**src/rtl/mem_access_ctrl_if.sv**
```systemverilog
`default_nettype none
// ============================================================================
// Module      : mem_access_ctrl_if
// Description : Data-memory request/response bus between the MEM-stage access
//               controller (master) and the data memory (slave).
// Revision    : 1.0 - initial release
// ============================================================================
interface mem_access_ctrl_if;
    logic        memReq_out;
    logic        memWe_out;
    logic [63:0] memAddr_out;
    logic [63:0] memWData_out;
    logic [7:0]  memBe_out;
    logic        memReady_in;
    logic [63:0] memRData_in;

    modport master (
        output memReq_out,
        output memWe_out,
        output memAddr_out,
        output memWData_out,
        output memBe_out,
        input  memReady_in,
        input  memRData_in
    );

    modport slave (
        input  memReq_out,
        input  memWe_out,
        input  memAddr_out,
        input  memWData_out,
        input  memBe_out,
        output memReady_in,
        output memRData_in
    );
endinterface
`default_nettype wire

```
**src/rtl/mem_access_ctrl.sv**
```systemverilog
`default_nettype none
// ============================================================================
// Module      : mem_access_ctrl
// Description : MEM-stage load/store controller. Checks alignment, issues one
//               doubleword-aligned request per instruction with byte enables,
//               stalls the pipeline while the memory is busy, extracts and
//               extends load data and flags misalignment or memory timeout.
// Revision    : 1.0 - initial release
// ============================================================================
module mem_access_ctrl #(
    parameter int TIMEOUT_CYCLES = 16
) (
    input  wire logic           clk,
    input  wire logic           reset,
    input  wire logic           memRead_in,
    input  wire logic           memWrite_in,
    input  wire logic [2:0]     funct3_in,
    input  wire logic [63:0]    addr_in,
    input  wire logic [63:0]    writeData_in,
    output logic                stall_out,
    output logic                wbBubble_out,
    output logic [63:0]         readData_out,
    output logic                fault_out,
    mem_access_ctrl_if.master   mem
);

    localparam logic [1:0] c_IDLE   = 2'd0;
    localparam logic [1:0] c_ACCESS = 2'd1;
    localparam logic [1:0] c_DONE   = 2'd2;

    localparam int                 c_CNT_W    = 8;
    localparam logic [c_CNT_W-1:0] c_CNT_LAST = c_CNT_W'(TIMEOUT_CYCLES - 1);

    logic [1:0]         r_state;
    logic [c_CNT_W-1:0] r_cnt;
    logic               r_we;
    logic [63:0]        r_addr;
    logic [63:0]        r_wdata;
    logic [7:0]         r_be;
    logic [2:0]         r_funct3;
    logic [2:0]         r_off;
    logic [63:0]        r_rdata;

    logic [1:0]         w_state_nxt;
    logic               w_mem_op;
    logic               w_aligned;
    logic [7:0]         w_size_mask;
    logic               w_start;
    logic               w_misalign;
    logic               w_complete;
    logic               w_timeout;
    logic [63:0]        w_lane;
    logic [63:0]        w_load_ext;

    assign w_mem_op = memRead_in | memWrite_in;

    // Alignment rule and byte-lane mask are both keyed by the access size in funct3[1:0]
    always_comb begin
        w_aligned   = 1'b1;
        w_size_mask = 8'h01;
        case (funct3_in[1:0])
            2'b00: begin
                w_aligned   = 1'b1;
                w_size_mask = 8'h01;
            end
            2'b01: begin
                w_aligned   = ~addr_in[0];
                w_size_mask = 8'h03;
            end
            2'b10: begin
                w_aligned   = (addr_in[1:0] == 2'b00);
                w_size_mask = 8'h0F;
            end
            default: begin
                w_aligned   = (addr_in[2:0] == 3'b000);
                w_size_mask = 8'hFF;
            end
        endcase
    end

    // Next-state decode plus the combinational stall/fault outputs
    always_comb begin
        w_state_nxt = r_state;
        w_start     = 1'b0;
        w_misalign  = 1'b0;
        w_complete  = 1'b0;
        w_timeout   = 1'b0;
        case (r_state)
            c_IDLE: begin
                if (w_mem_op) begin
                    if (w_aligned) begin
                        w_start     = 1'b1;
                        w_state_nxt = c_ACCESS;
                    end else begin
                        w_misalign  = 1'b1;
                        w_state_nxt = c_DONE;
                    end
                end
            end
            c_ACCESS: begin
                // A ready arriving on the last allowed cycle still completes normally
                if (mem.memReady_in) begin
                    w_complete  = 1'b1;
                    w_state_nxt = c_DONE;
                end else if (r_cnt == c_CNT_LAST) begin
                    w_timeout   = 1'b1;
                    w_state_nxt = c_DONE;
                end
            end
            c_DONE: begin
                // One release cycle; inputs ignored so the held instruction is not reissued
                w_state_nxt = c_IDLE;
            end
            default: begin
                w_state_nxt = c_IDLE;
            end
        endcase
        stall_out    = ((r_state == c_IDLE) && w_mem_op) || (r_state == c_ACCESS);
        wbBubble_out = stall_out;
        fault_out    = w_misalign | w_timeout;
    end

    // Load data: select the addressed lane, then sign/zero extend by access type
    always_comb begin
        w_lane     = mem.memRData_in >> {r_off, 3'b000};
        w_load_ext = w_lane;
        case (r_funct3)
            3'b000:  w_load_ext = {{56{w_lane[7]}},  w_lane[7:0]};
            3'b001:  w_load_ext = {{48{w_lane[15]}}, w_lane[15:0]};
            3'b010:  w_load_ext = {{32{w_lane[31]}}, w_lane[31:0]};
            3'b100:  w_load_ext = {56'd0, w_lane[7:0]};
            3'b101:  w_load_ext = {48'd0, w_lane[15:0]};
            3'b110:  w_load_ext = {32'd0, w_lane[31:0]};
            default: w_load_ext = w_lane;
        endcase
    end

    // State register
    always_ff @(posedge clk or posedge reset) begin
        if (reset) begin
            r_state <= c_IDLE;
        end else begin
            r_state <= w_state_nxt;
        end
    end

    // Wait counter: counts ACCESS cycles, zero everywhere else
    always_ff @(posedge clk or posedge reset) begin
        if (reset) begin
            r_cnt <= '0;
        end else if (r_state == c_ACCESS) begin
            r_cnt <= r_cnt + 1'b1;
        end else begin
            r_cnt <= '0;
        end
    end

    // Request latch: address, data and lanes frozen for the whole ACCESS state
    always_ff @(posedge clk or posedge reset) begin
        if (reset) begin
            r_we     <= 1'b0;
            r_addr   <= '0;
            r_wdata  <= '0;
            r_be     <= '0;
            r_funct3 <= '0;
            r_off    <= '0;
        end else if (w_start) begin
            r_we     <= memWrite_in;
            r_addr   <= {addr_in[63:3], 3'b000};
            r_wdata  <= writeData_in << {addr_in[2:0], 3'b000};
            r_be     <= w_size_mask << addr_in[2:0];
            r_funct3 <= funct3_in;
            r_off    <= addr_in[2:0];
        end
    end

    // Read data: updated by completed loads, cleared by any fault, kept by stores
    always_ff @(posedge clk or posedge reset) begin
        if (reset) begin
            r_rdata <= '0;
        end else if (w_complete && !r_we) begin
            r_rdata <= w_load_ext;
        end else if (w_misalign || w_timeout) begin
            r_rdata <= '0;
        end
    end

    assign mem.memReq_out   = (r_state == c_ACCESS);
    assign mem.memWe_out    = r_we;
    assign mem.memAddr_out  = r_addr;
    assign mem.memWData_out = r_wdata;
    assign mem.memBe_out    = r_be;
    assign readData_out     = r_rdata;

endmodule
`default_nettype wire

```
**src/flat_wrapper.sv**
```systemverilog
// flat-port wrapper written by rule: the top's interface ports become plain ports
module mem_access_ctrl_flat 
#(
    parameter int TIMEOUT_CYCLES = 16
)
  (clk, reset, memRead_in, memWrite_in, funct3_in, addr_in, writeData_in, stall_out, wbBubble_out, readData_out, fault_out, mem_memReq_out, mem_memWe_out, mem_memAddr_out, mem_memWData_out, mem_memBe_out, mem_memReady_in, mem_memRData_in);
  mem_access_ctrl_if mem_i ();
  input  wire logic clk;
  input  wire logic reset;
  input  wire logic memRead_in;
  input  wire logic memWrite_in;
  input  wire logic [2:0] funct3_in;
  input  wire logic [63:0] addr_in;
  input  wire logic [63:0] writeData_in;
  output logic stall_out;
  output logic wbBubble_out;
  output logic [63:0] readData_out;
  output logic fault_out;
  output wire logic [$bits(mem_i.memReq_out)-1:0] mem_memReq_out;
  output wire logic [$bits(mem_i.memWe_out)-1:0] mem_memWe_out;
  output wire logic [$bits(mem_i.memAddr_out)-1:0] mem_memAddr_out;
  output wire logic [$bits(mem_i.memWData_out)-1:0] mem_memWData_out;
  output wire logic [$bits(mem_i.memBe_out)-1:0] mem_memBe_out;
  input wire logic [$bits(mem_i.memReady_in)-1:0] mem_memReady_in;
  input wire logic [$bits(mem_i.memRData_in)-1:0] mem_memRData_in;
  assign mem_memReq_out = mem_i.memReq_out;
  assign mem_memWe_out = mem_i.memWe_out;
  assign mem_memAddr_out = mem_i.memAddr_out;
  assign mem_memWData_out = mem_i.memWData_out;
  assign mem_memBe_out = mem_i.memBe_out;
  assign mem_i.memReady_in = mem_memReady_in;
  assign mem_i.memRData_in = mem_memRData_in;
  mem_access_ctrl #(.TIMEOUT_CYCLES(TIMEOUT_CYCLES)) u_core (.clk(clk), .reset(reset), .memRead_in(memRead_in), .memWrite_in(memWrite_in), .funct3_in(funct3_in), .addr_in(addr_in), .writeData_in(writeData_in), .stall_out(stall_out), .wbBubble_out(wbBubble_out), .readData_out(readData_out), .fault_out(fault_out), .mem(mem_i));
endmodule
```
**config.mk**
```make
export PLATFORM = asap7
export DESIGN_NAME = mem_access_ctrl_flat
export DESIGN_NICKNAME = d
export VERILOG_FILES = /design/src/rtl/mem_access_ctrl_if.sv /design/src/rtl/mem_access_ctrl.sv /design/src/flat_wrapper.sv
export SDC_FILE = /design/constraint.sdc
export NUM_CORES = 1
export LEC_CHECK = 0
export CAP_MARGIN = 20
export CORE_MARGIN = 0.5
export CORE_UTILIZATION = 55
export CORNER = BC
export CTS_CLUSTER_SIZE = 24
export DETAILED_ROUTE_END_ITERATION = 10
export DONT_BUFFER_PORTS = 1
export PLACE_DENSITY = 0.69
export SLEW_MARGIN = 25
export SYNTH_ARGS = -nofsm -noshare
export SYNTH_HDL_FRONTEND = slang
export SYNTH_SLANG_ARGS = --single-unit
```
**constraint.sdc**
```tcl
# times in ps, capacitances in fF
create_clock -name clk -period 960 [get_ports clk]
set_input_delay 96 -clock clk [delete_from_list [all_inputs] [get_ports clk]]
set_output_delay 96 -clock clk [all_outputs]
set_load 10 [all_outputs]
```
==> results.json, run 1 <==
{
  "post-route-period-util_pct": 47.7,
  "clkPwrFrac_pct": 14.0,
  "ios": 405,
  "nNetsFinal": 1876,
  "fin_setup_tns_ps": 0,
  "wl_mm": 5.02,
  "critPathCaptureType": "flop",
  "grt_overflow_total": 0,
  "internal-power_mw": 1.09,
  "area_growth_pct": 6.11,
  "fill_cells": 1979,
  "cts.path.max_buffers": 3,
  "register_area_um2": 81.1,
  "die_y_um": 20.0,
  "cp_top_family": "compound AO/OA/AOI/OAI gates",
  "hold_viol": 0,
  "final_layout_size_suffix_gt1_share_pct": 24.7,
  "p_seq_share_pct": 27.7,
  "fin_crit_ps": 458,
  "grt_pass1_vias": 13100,
  "dp_hpwl_mm": 3.61,
  "hold_buffers": 0,
  "power_density_nw_per_um2": 10500,
  "cts.sinks": 214,
  "p_sw_share_pct": 50.8,
  "htreeDepth": 1,
  "power_switching_mw": 1.12,
  "fmax_mhz": 2180,
  "die_x_um": 20.0,
  "path_buf_inv": 1,
  "postLayoutCoreUtil_pct": 58.9,
  "antenna_cells": 0,
  "cts_setup_buffers": 0,
  "placed_cells": 1786,
  "cp_slowest_cell": "INVx1",
  "fin_ws_ps": 502,
  "via_per_inst": 8.18,
  "drtIter0Drc": 544,
  "max_cap_viol_count": 0,
  "clkTransAtPathRegs_ps": 14,
  "rsz0062_at_grt": "no",
  "floorplan.die_area_um2": 401,
  "synth-seq-cells": 214,
  "grt_pass1_wl_mm": 7.43,
  "instances_no_fill": 1836,
  "slew_viol_final": 0,
  "grt_usage_pct": 14.5,
  "clock_latency_ps": 75,
  "synth_area_um2": 199,
  "criticalPathCategory": "flop to flop",
  "ys_seq_area_share_pct": 40.8,
  "pre_cts_ws_ps": 490,
  "tightestPinTransition_ps": 235,
  "cts_resized": 0,
  "avgSynthCellArea_um2": 0.128,
  "skew_ps": 4.95,
  "slew_headroom_pct": 26.7,
  "ys_types": 30,
  "multiInputGateArea_um2": 96.1,
  "critPathRequiredTime_ps": 1027,
  "syn_inst": 1556,
  "initial_core_util_pct": 55.5,
  "crit_chain": "INVx1 > AO21x1 > AO22x1 > OA211x2 > OR3x1 > OA21x2",
  "antenna_left": 0,
  "status": "finished clean",
  "ir_drop_mv": 2.71,
  "grt_max_degree": 110,
  "cp_data_arrival_time_ps": 525,
  "leakage_nw": 101,
  "worstPathMaxFanout": 33,
  "first_pass_iters": 4,
  "cts_tree": "built",
  "cp-start-kind": "flop",
  "finalSetupViolations": 0,
  "ys_warn_count": 1,
  "drc": 0,
  "rows": 70,
  "p_comb_share_pct": 58.3,
  "port_buffers": 0,
  "core_um2": 358,
  "min_path_type": "input pin to flop",
  "clockRootBuffer": "BUFx4",
  "critical-path-max-stage-delay_ps": 117,
  "cts_made_buffers": 26,
  "place.gp.congestion": 0.601,
  "wire_per_inst_um": 2.73,
  "num_vias": 15000
}
layer usage:
layer	up-vias	wire length, um	global-route usage, %
M7	-	0	0
M6	0	0	0
M5	6	312	5.15
M4	303	853	7.24
M3	1371	2200	26.0
M2	8097	1650	34.1
M1	5250	-	-
synth_stat cells (all sizes together):
| cell type | instances | share of area (%) |
|---|---|---|
| AND2 | 113 | 5.0 |
| AND3 | 17 | 0.75 |
| AND4 | 8 | 0.41 |
| AND5 | 1 | 0.059 |
| AO21 | 195 | 8.6 |
| AO22 | 35 | 2.3 |
| AO221 | 27 | 2.0 |
| AO32 | 17 | 1.0 |
| AOI21 | 70 | 4.1 |
| AOI211 | 7 | 0.62 |
| AOI22 | 2 | 0.15 |
| AOI221 | 1 | 0.10 |
| BUF | 135 | 5.1 |
| DFFASRHQN | 214 | 41 |
| INV | 262 | 5.8 |
| NAND2 | 82 | 3.6 |
| NOR2 | 7 | 0.34 |
| OA21 | 131 | 6.7 |
| OA211 | 78 | 4.6 |
| OAI21 | 80 | 4.7 |
| OR2 | 28 | 1.2 |
| OR3 | 33 | 1.5 |
| OR4 | 8 | 0.42 |
| TIEHI | 1 | 0.022 |
| TIELO | 1 | 0.022 |
| XOR2 | 3 | 0.24 |
sequential cells by signal, indices dropped and copies added, names as in the netlist:
register                 flops
u_core.mem.memAddr_out      61
u_core.mem.memWData_out     64
u_core.mem.memBe_out         8
u_core.r_cnt                 8
u_core.mem.memWe_out         1
u_core.r_off                 3
u_core.r_state               2
u_core.readData_out         64
u_core.r_funct3              3
worst paths after layout:
path                                        startpoint                           to  slack (ps)  cells after the start
setup reg to reg                       u_core.r_off[1]      u_core.readData_out[35]         502                      6
max in group asynchronous                        reset  u_core.mem.memWData_out[52]         792                      2
setup / recovery                       u_core.r_off[1]      u_core.readData_out[35]         502                      6
min in group asynchronous                        reset   u_core.mem.memAddr_out[40]          24                      1
hold / removal                             addr_in[32]   u_core.mem.memAddr_out[32]          22                      1
hold reg to reg            u_core.mem.memWData_out[26]  u_core.mem.memWData_out[26]          38                      1
cells by family after synthesis:
group	after synthesis	synth area share [%]
compound gates	643	34.8
other cells	2	0.0440
xor+xnor	3	0.242
simple gates	297	13.2
flops	214	40.8
buf+inv	397	10.9
layout make-up:
class | count | share of cell area, %
multi-input combinational | 943 | 45.5
inverter | 262 | 5.44
timing repair buffer | 12 | 0.746
clock inverter | 2 | 0.0691
tap | 140 | 1.93
sequential | 214 | 38.4
clock buffer | 46 | 3.35
tie | 217 | 4.50
layout by cell type, fill, tap and decap left out, drive strengths merged, types with 8 or more instances in the layout:
cell type  Yosys  layout
AND2         113     113
AOI21         70      70
OR3           33      33
OR2           28      28
NAND2         82      82
TIEHI          1     214
AO22          35      35
OR4            8       8
DFFASRHQN    214     214
AO21         195     195
AND4           8       8
AO32          17      17
AO221         27      27
BUF          135      58
OA21         131     131
OA211         78      78
AND3          17      17
INV          262     264
OAI21         80      80
power by group through the flow:
stage               clock network, mW  registers (mW)  logic, mW
floorplan                           0           0.596       1.23
global placement                    0           0.616       1.27
detailed placement                  0           0.618       1.28
CTS                             0.311           0.611       1.28
global route                    0.323           0.619       1.32
finish                          0.310           0.612       1.29
metrics by stage:
| step | power, mW | area [um2] | hold WS (ps) |
|---|---|---|---|
| 3_5_place_dp | 1.90 | 203 | 38.0 |
| 2_1_floorplan | 1.83 | 208 | 36.9 |
| 4_1_cts | 2.20 | 210 | 19.3 |
| 6_report | 2.21 | 211 | 22.3 |
| 3_3_place_gp | 1.89 | 203 | 38.0 |
| 5_1_grt | 2.26 | 211 | 16.8 |
No activity file was read; power rests on OpenSTA's default activity.
==> run 2, diff against run 1 <==
- clock period: 960 -> 424 ps (I/O delays scaled with it)
==> run 2 against run 1 <==
Compared with the run above: clock skew down 0.38 ps; setup slack worse by 410 ps; utilization up 6.1 points; sequential cell count did not move; maximum frequency rose by 37%; count of clock-buffer cells in the layout decreased by 1; register-to-register slack lost 410 ps; design area is 10% higher; critical endpoint is now u_core.readData_out[36]; largest cell class unchanged.
==> results.json, run 2 (same netlist as run 1, synthesis figures left out) <==
{
  "port_buffers": 0,
  "path_buf_inv": 2,
  "final_common_cell": "BUFx2",
  "max_cap_viol_count": 0,
  "ir_drop_mv": 5.58,
  "internal-power_mw": 2.58,
  "critical-path-max-stage-delay_ps": 71,
  "r2r-end": "u_core.readData_out[36]",
  "min-delay-start": "funct3_in[1]",
  "post-route-period-util_pct": 78.8,
  "grt_overflow_total": 0,
  "die_y_um": 20.0,
  "clkPwrFrac_pct": 13.4,
  "power_switching_mw": 2.62,
  "hold_end": "u_core.mem.memBe_out[1]",
  "grt_pass1_vias": 15000,
  "antenna_cells": 0,
  "ios": 405,
  "cts_made_buffers": 26,
  "worstPathMaxFanout": 32,
  "mostFrequentLayoutCells": "BUFx2 (304), INVx1 (261), DFFASRHQNx1 (214), TIEHIx1 (214), AO21x1 (195)",
  "cts.path.max_buffers": 3,
  "cts_tree": "built",
  "grt_usage_pct": 16.4,
  "clock_latency_ps": 73,
  "power_density_nw_per_um2": 22300,
  "rr_worst_depth": 7,
  "die_x_um": 20.0,
  "cts.sinks": 214,
  "fill_cells": 1886,
  "multiInputGateArea_um2": 96.1,
  "cp_slowest_cell": "OR3x1",
  "final_layout_size_suffix_gt1_share_pct": 36.2,
  "grt_max_degree": 90,
  "clkTransAtPathRegs_ps": 12,
  "wire_per_inst_um": 2.64,
  "floorplan.die_area_um2": 401,
  "cp-start-kind": "flop",
  "fmax_mhz": 2990,
  "status": "finished clean",
  "crit_chain": "INVx1 > BUFx3 > AND2x2 > AO22x1 > OA211x2 > OR3x1 > OA21x2",
  "fin_crit_ps": 334,
  "core_um2": 358,
  "leakage_nw": 115,
  "cts_resized": 0,
  "place.gp.congestion": 0.581,
  "skew_ps": 4.56,
  "reg2reg_from": "u_core.r_off[0]",
  "p_seq_share_pct": 26.2,
  "htreeDepth": 1,
  "fin_setup_tns_ps": 0,
  "slew_viol_final": 0,
  "cp_top_family": "simple AND/OR/NAND/NOR gates",
  "nNetsFinal": 2181,
  "register_area_um2": 81.1,
  "drtIter0Drc": 525,
  "tightestPinTransition_ps": 179,
  "rsz0062_at_grt": "no",
  "criticalPathCategory": "flop to flop",
  "p_comb_share_pct": 60.4,
  "cp_data_arrival_time_ps": 390,
  "antenna_left": 0,
  "p_sw_share_pct": 50.4,
  "min_path_type": "input pin to flop",
  "critPathRequiredTime_ps": 480,
  "drc": 0,
  "via_per_inst": 7.83,
  "first_pass_iters": 5,
  "min_path_cells": 3,
  "rows": 70,
  "initial_core_util_pct": 55.5,
  "slew_headroom_pct": 44.2,
  "area_growth_pct": 17.2,
  "finalSetupViolations": 0,
  "r2r_slack_ps": 90,
  "hold_viol": 0,
  "wl_mm": 5.64,
  "fin_ws_ps": 89.8,
  "critPathCaptureType": "flop",
  "clockRootBuffer": "BUFx4",
  "grt_pass1_wl_mm": 8.39,
  "pre_cts_ws_ps": 102,
  "num_vias": 16800,
  "dp_hpwl_mm": 3.69
}
-- run 2: cell count changes in the layout (fill, tap and decap cells not counted), moves of 4 or more --
cell	change
BUFx2	+296
BUFx3	+8
BUFx6f	+4
BUFx8	-4
-- run 2: worst max-delay path by stage --
stage	startpoint	endpoint	slack, ps	cells past startpoint
floorplan	reset	u_core.mem.memAddr_out[10]	183	1
detailed placement	u_core.r_off[0]	u_core.readData_out[34]	102	7
global placement	u_core.r_off[0]	u_core.readData_out[33]	105	7
finish	u_core.r_off[0]	u_core.readData_out[36]	90	7
CTS	u_core.r_off[0]	u_core.readData_out[33]	97	7
global route	u_core.r_off[0]	u_core.readData_out[36]	82	7
-- run 2: final cells by class --
| type | instances | area share, % |
|---|---|---|
| repair buffers | 317 | 10.2 |
| flip-flops and latches | 214 | 34.8 |
| clock inverters | 2 | 0.0688 |
| inverters | 262 | 4.93 |
| well taps | 140 | 1.75 |
| clock buffers | 45 | 2.96 |
| tie cells | 217 | 4.07 |
| multi-input cells | 943 | 41.2 |
-- run 2: tightest hold or removal path, cell delays in order --
cell    delay (ps)
OR3x1           20
AND3x1          13
AO21x1          13
-- run 2: power by group through the flow --
| stage | sequential (mW) | clock (mW) | combinational, mW |
|---|---|---|---|
| after global placement | 1.37 | 0 | 2.89 |
| final | 1.36 | 0.695 | 3.14 |
| after detailed placement | 1.38 | 0 | 2.90 |
| after floorplan | 1.34 | 0 | 2.80 |
| after global routing | 1.38 | 0.721 | 3.22 |
| after CTS | 1.36 | 0.697 | 3.10 |
-- run 2: what timing repair did --
item                                   4_1_cts  5_1_grt
setup buffers                                0        0
hold buffers                               287        8
endpoints found under the hold margin      243       11
-- run 2: layer usage --
metal  track usage, %  wire [um]  vias to the layer above
M1                  -          -                     5859
M2               37.5       1740                     8907
M3               31.9       2640                     1702
M4               7.07        960                      290
M5               4.78        297                        0
M6                  0          0                        0
M7                  0          0                        -
-- run 2: through the flow --
step           cell area [um2]  utilization, %  total power [mW]  std cells  hold slack (ps)
2_1_floorplan              208               -              4.14       1771             36.9
3_3_place_gp               205            57.1              4.27       1798             38.0
5_1_grt                    233            65.1              5.32       2140            0.257
4_1_cts                    233            64.9              5.16       2132           0.0209
3_5_place_dp               205            57.1              4.28       1798             38.2
6_report                   233            65.1              5.20       2140             4.52
==> run 3, diff against run 2 <==
- PLACE_DENSITY: 0.69 -> 0.72
- clock period: 424 -> 280 ps (I/O delays scaled with it)
==> run 3 against run 2 <==
Compared with the run above: the run now ends with negative setup slack unresolved; count of clock-buffer cells in the layout is 2 lower; combinational power up 67%; sequential cell count stayed put; setup slack got worse by 91 ps; via count is 11% higher; cell count rose by 14%; clock skew up 1.5 ps; critical endpoint is now u_core.readData_out[1]; largest cell class unchanged.
==> results.json, run 3 (same netlist as run 1, synthesis figures left out) <==
{
  "crit_chain": "BUFx6f > OA211x2 > BUFx2 > OR3x1 > BUFx2 > OA21x2 > BUFx2 > OAI21x1 > BUFx2",
  "final_layout_size_suffix_gt1_share_pct": 44.7,
  "finalSetupViolations": 2,
  "initial_core_util_pct": 55.5,
  "wl_mm": 6.17,
  "drtIter0Drc": 533,
  "cp-start-kind": "flop",
  "criticalPathCategory": "flop to flop",
  "grt_overflow_total": 0,
  "tightestPinTransition_ps": 253,
  "slew_viol_final": 0,
  "floorplan.die_area_um2": 401,
  "post-route-period-util_pct": 100,
  "critPathCaptureType": "flop",
  "rsz0062_at_grt": "no",
  "num_vias": 18600,
  "clockRootBuffer": "BUFx4",
  "m3WireLength_mm": 2.97,
  "die_x_um": 20.0,
  "power_density_nw_per_um2": 32500,
  "slew_headroom_pct": 20.8,
  "grt_usage_pct": 16.4,
  "fmax_mhz": 3560,
  "cp_top_family": "buffers and inverters",
  "wire_per_inst_um": 2.52,
  "grt_max_degree": 84,
  "antenna_cells": 0,
  "area_growth_pct": 28.9,
  "max_cap_viol_count": 0,
  "ir_drop_mv": 9.68,
  "m2Wirelength_mm": 1.76,
  "leakage_nw": 132,
  "fin_crit_ps": 281,
  "clock_latency_ps": 75,
  "htreeDepth": 1,
  "fin_setup_tns_ps": -1.46,
  "hold_viol": 0,
  "rows": 70,
  "ios": 405,
  "status": "finished, violations left",
  "min_path_type": "input pin to flop",
  "critical-path-max-stage-delay_ps": 61,
  "cts_tree": "built",
  "cp_slowest_cell": "DFFASRHQNx1",
  "worstPathMaxFanout": 83,
  "grt_pass1_vias": 15500,
  "clkTransAtPathRegs_ps": 13,
  "drc": 0,
  "first_pass_iters": 4,
  "mostFrequentLayoutCells": "BUFx2 (594), INVx1 (261), DFFASRHQNx1 (214), TIEHIx1 (214), AO21x1 (195)",
  "path_buf_inv": 5,
  "critPathRequiredTime_ps": 339,
  "cts.path.max_buffers": 3,
  "fill_cells": 1714,
  "nNetsFinal": 2492,
  "power_mw": 8.34,
  "cts_made_buffers": 26,
  "core_um2": 358,
  "port_buffers": 0,
  "die_y_um": 20.0,
  "antenna_left": 0,
  "m4_length_mm": 1.13,
  "dp_hpwl_mm": 3.73,
  "crit_top_cell": "BUFx2",
  "postLayoutCoreUtil_pct": 71.6,
  "cp_data_arrival_time_ps": 340,
  "via_per_inst": 7.59,
  "skew_ps": 6.09,
  "place.gp.congestion": 0.581,
  "final_common_cell": "BUFx2",
  "grt_pass1_wl_mm": 8.49,
  "cts.sinks": 214,
  "fin_ws_ps": -0.898,
  "violations": "negative setup slack"
}
-- run 3: cell types whose count changed in the layout (fill, tap and decap cells not counted) --
cell / delta
BUFx6f: +10
INVx4: +1
BUFx2: +290
BUFx12: -2
BUFx3: +10
BUFx8: +1
-- run 3: layer usage --
metal  vias up  global-route usage (%)
M6           0                       0
M4         361                    7.35
M3        2055                    32.0
M1        6480                       -
M2        9694                    37.3
M5           2                    4.60
M7           -                       0
-- run 3: through the flow --
| stage | setup slack, ps | instance area (um2) | hold WS, ps | instances |
|---|---|---|---|---|
| 6_report | -0.898 | 256 | 1.68 | 2450 |
| 5_1_grt | 0.886 | 256 | -0.0464 | 2450 |
| 4_1_cts | 3.51 | 241 | -25.3 | 2236 |
| 3_5_place_dp | 36.7 | 206 | 33.0 | 1813 |
| 3_3_place_gp | 41.6 | 206 | 32.8 | 1813 |
| 2_1_floorplan | 53.8 | 208 | 32.6 | 1771 |
-- run 3: repair_timing --
action,CTS,global route
hold buffers,373,213
setup buffers,4,1
resized for setup,2,0
setup endpoints to repair,1,1
hold endpoints to repair,262,88
pin swaps,1,1
-- run 3: cell type report --
class,instances,area (um2),share of cell area [%]
clock buffers,43,6.55,2.55
tie cells,217,9.49,3.70
multi-input cells,943,96.1,37.5
clock inverters,3,0.248,0.0967
flip-flops and latches,214,81.1,31.6
inverters,262,11.5,4.49
well taps,140,4.08,1.59
repair buffers,628,47.3,18.4
-- run 3: path summary, 6_finish.rpt --
path / slack (ps) / start / depth (start not counted) / end
setup reg to reg: -0.9 / u_core.r_off[1] / 9 / u_core.readData_out[1]
min in group asynchronous: 4 / reset / 5 / u_core.mem.memWData_out[36]
hold reg to reg: 38 / u_core.mem.memWData_out[30] / 1 / u_core.mem.memWData_out[30]
max in group asynchronous: 175 / reset / 5 / u_core.mem.memWData_out[43]
hold / removal: 2 / mem_memRData_in[28] / 6 / u_core.readData_out[12]
setup / recovery: -0.9 / u_core.r_off[1] / 9 / u_core.readData_out[1]
-- run 3: worst reg2reg max path, delay by kind of cell, from the launching register on --
family | cells | stage delay [ps]
AOI/OAI and AO/OA | 3 | 97
and+or+nand+nor | 1 | 20
DFF | 1 | 61
buffers and inverters | 5 | 89
-- run 3: where the power goes --
group	switching [mW]	total, mW	leakage (nW)	internal, mW
Clock	0.438	1.03	5.70	0.590
Sequential	0.290	2.06	24.1	1.77
Combinational	3.40	5.25	102	1.85
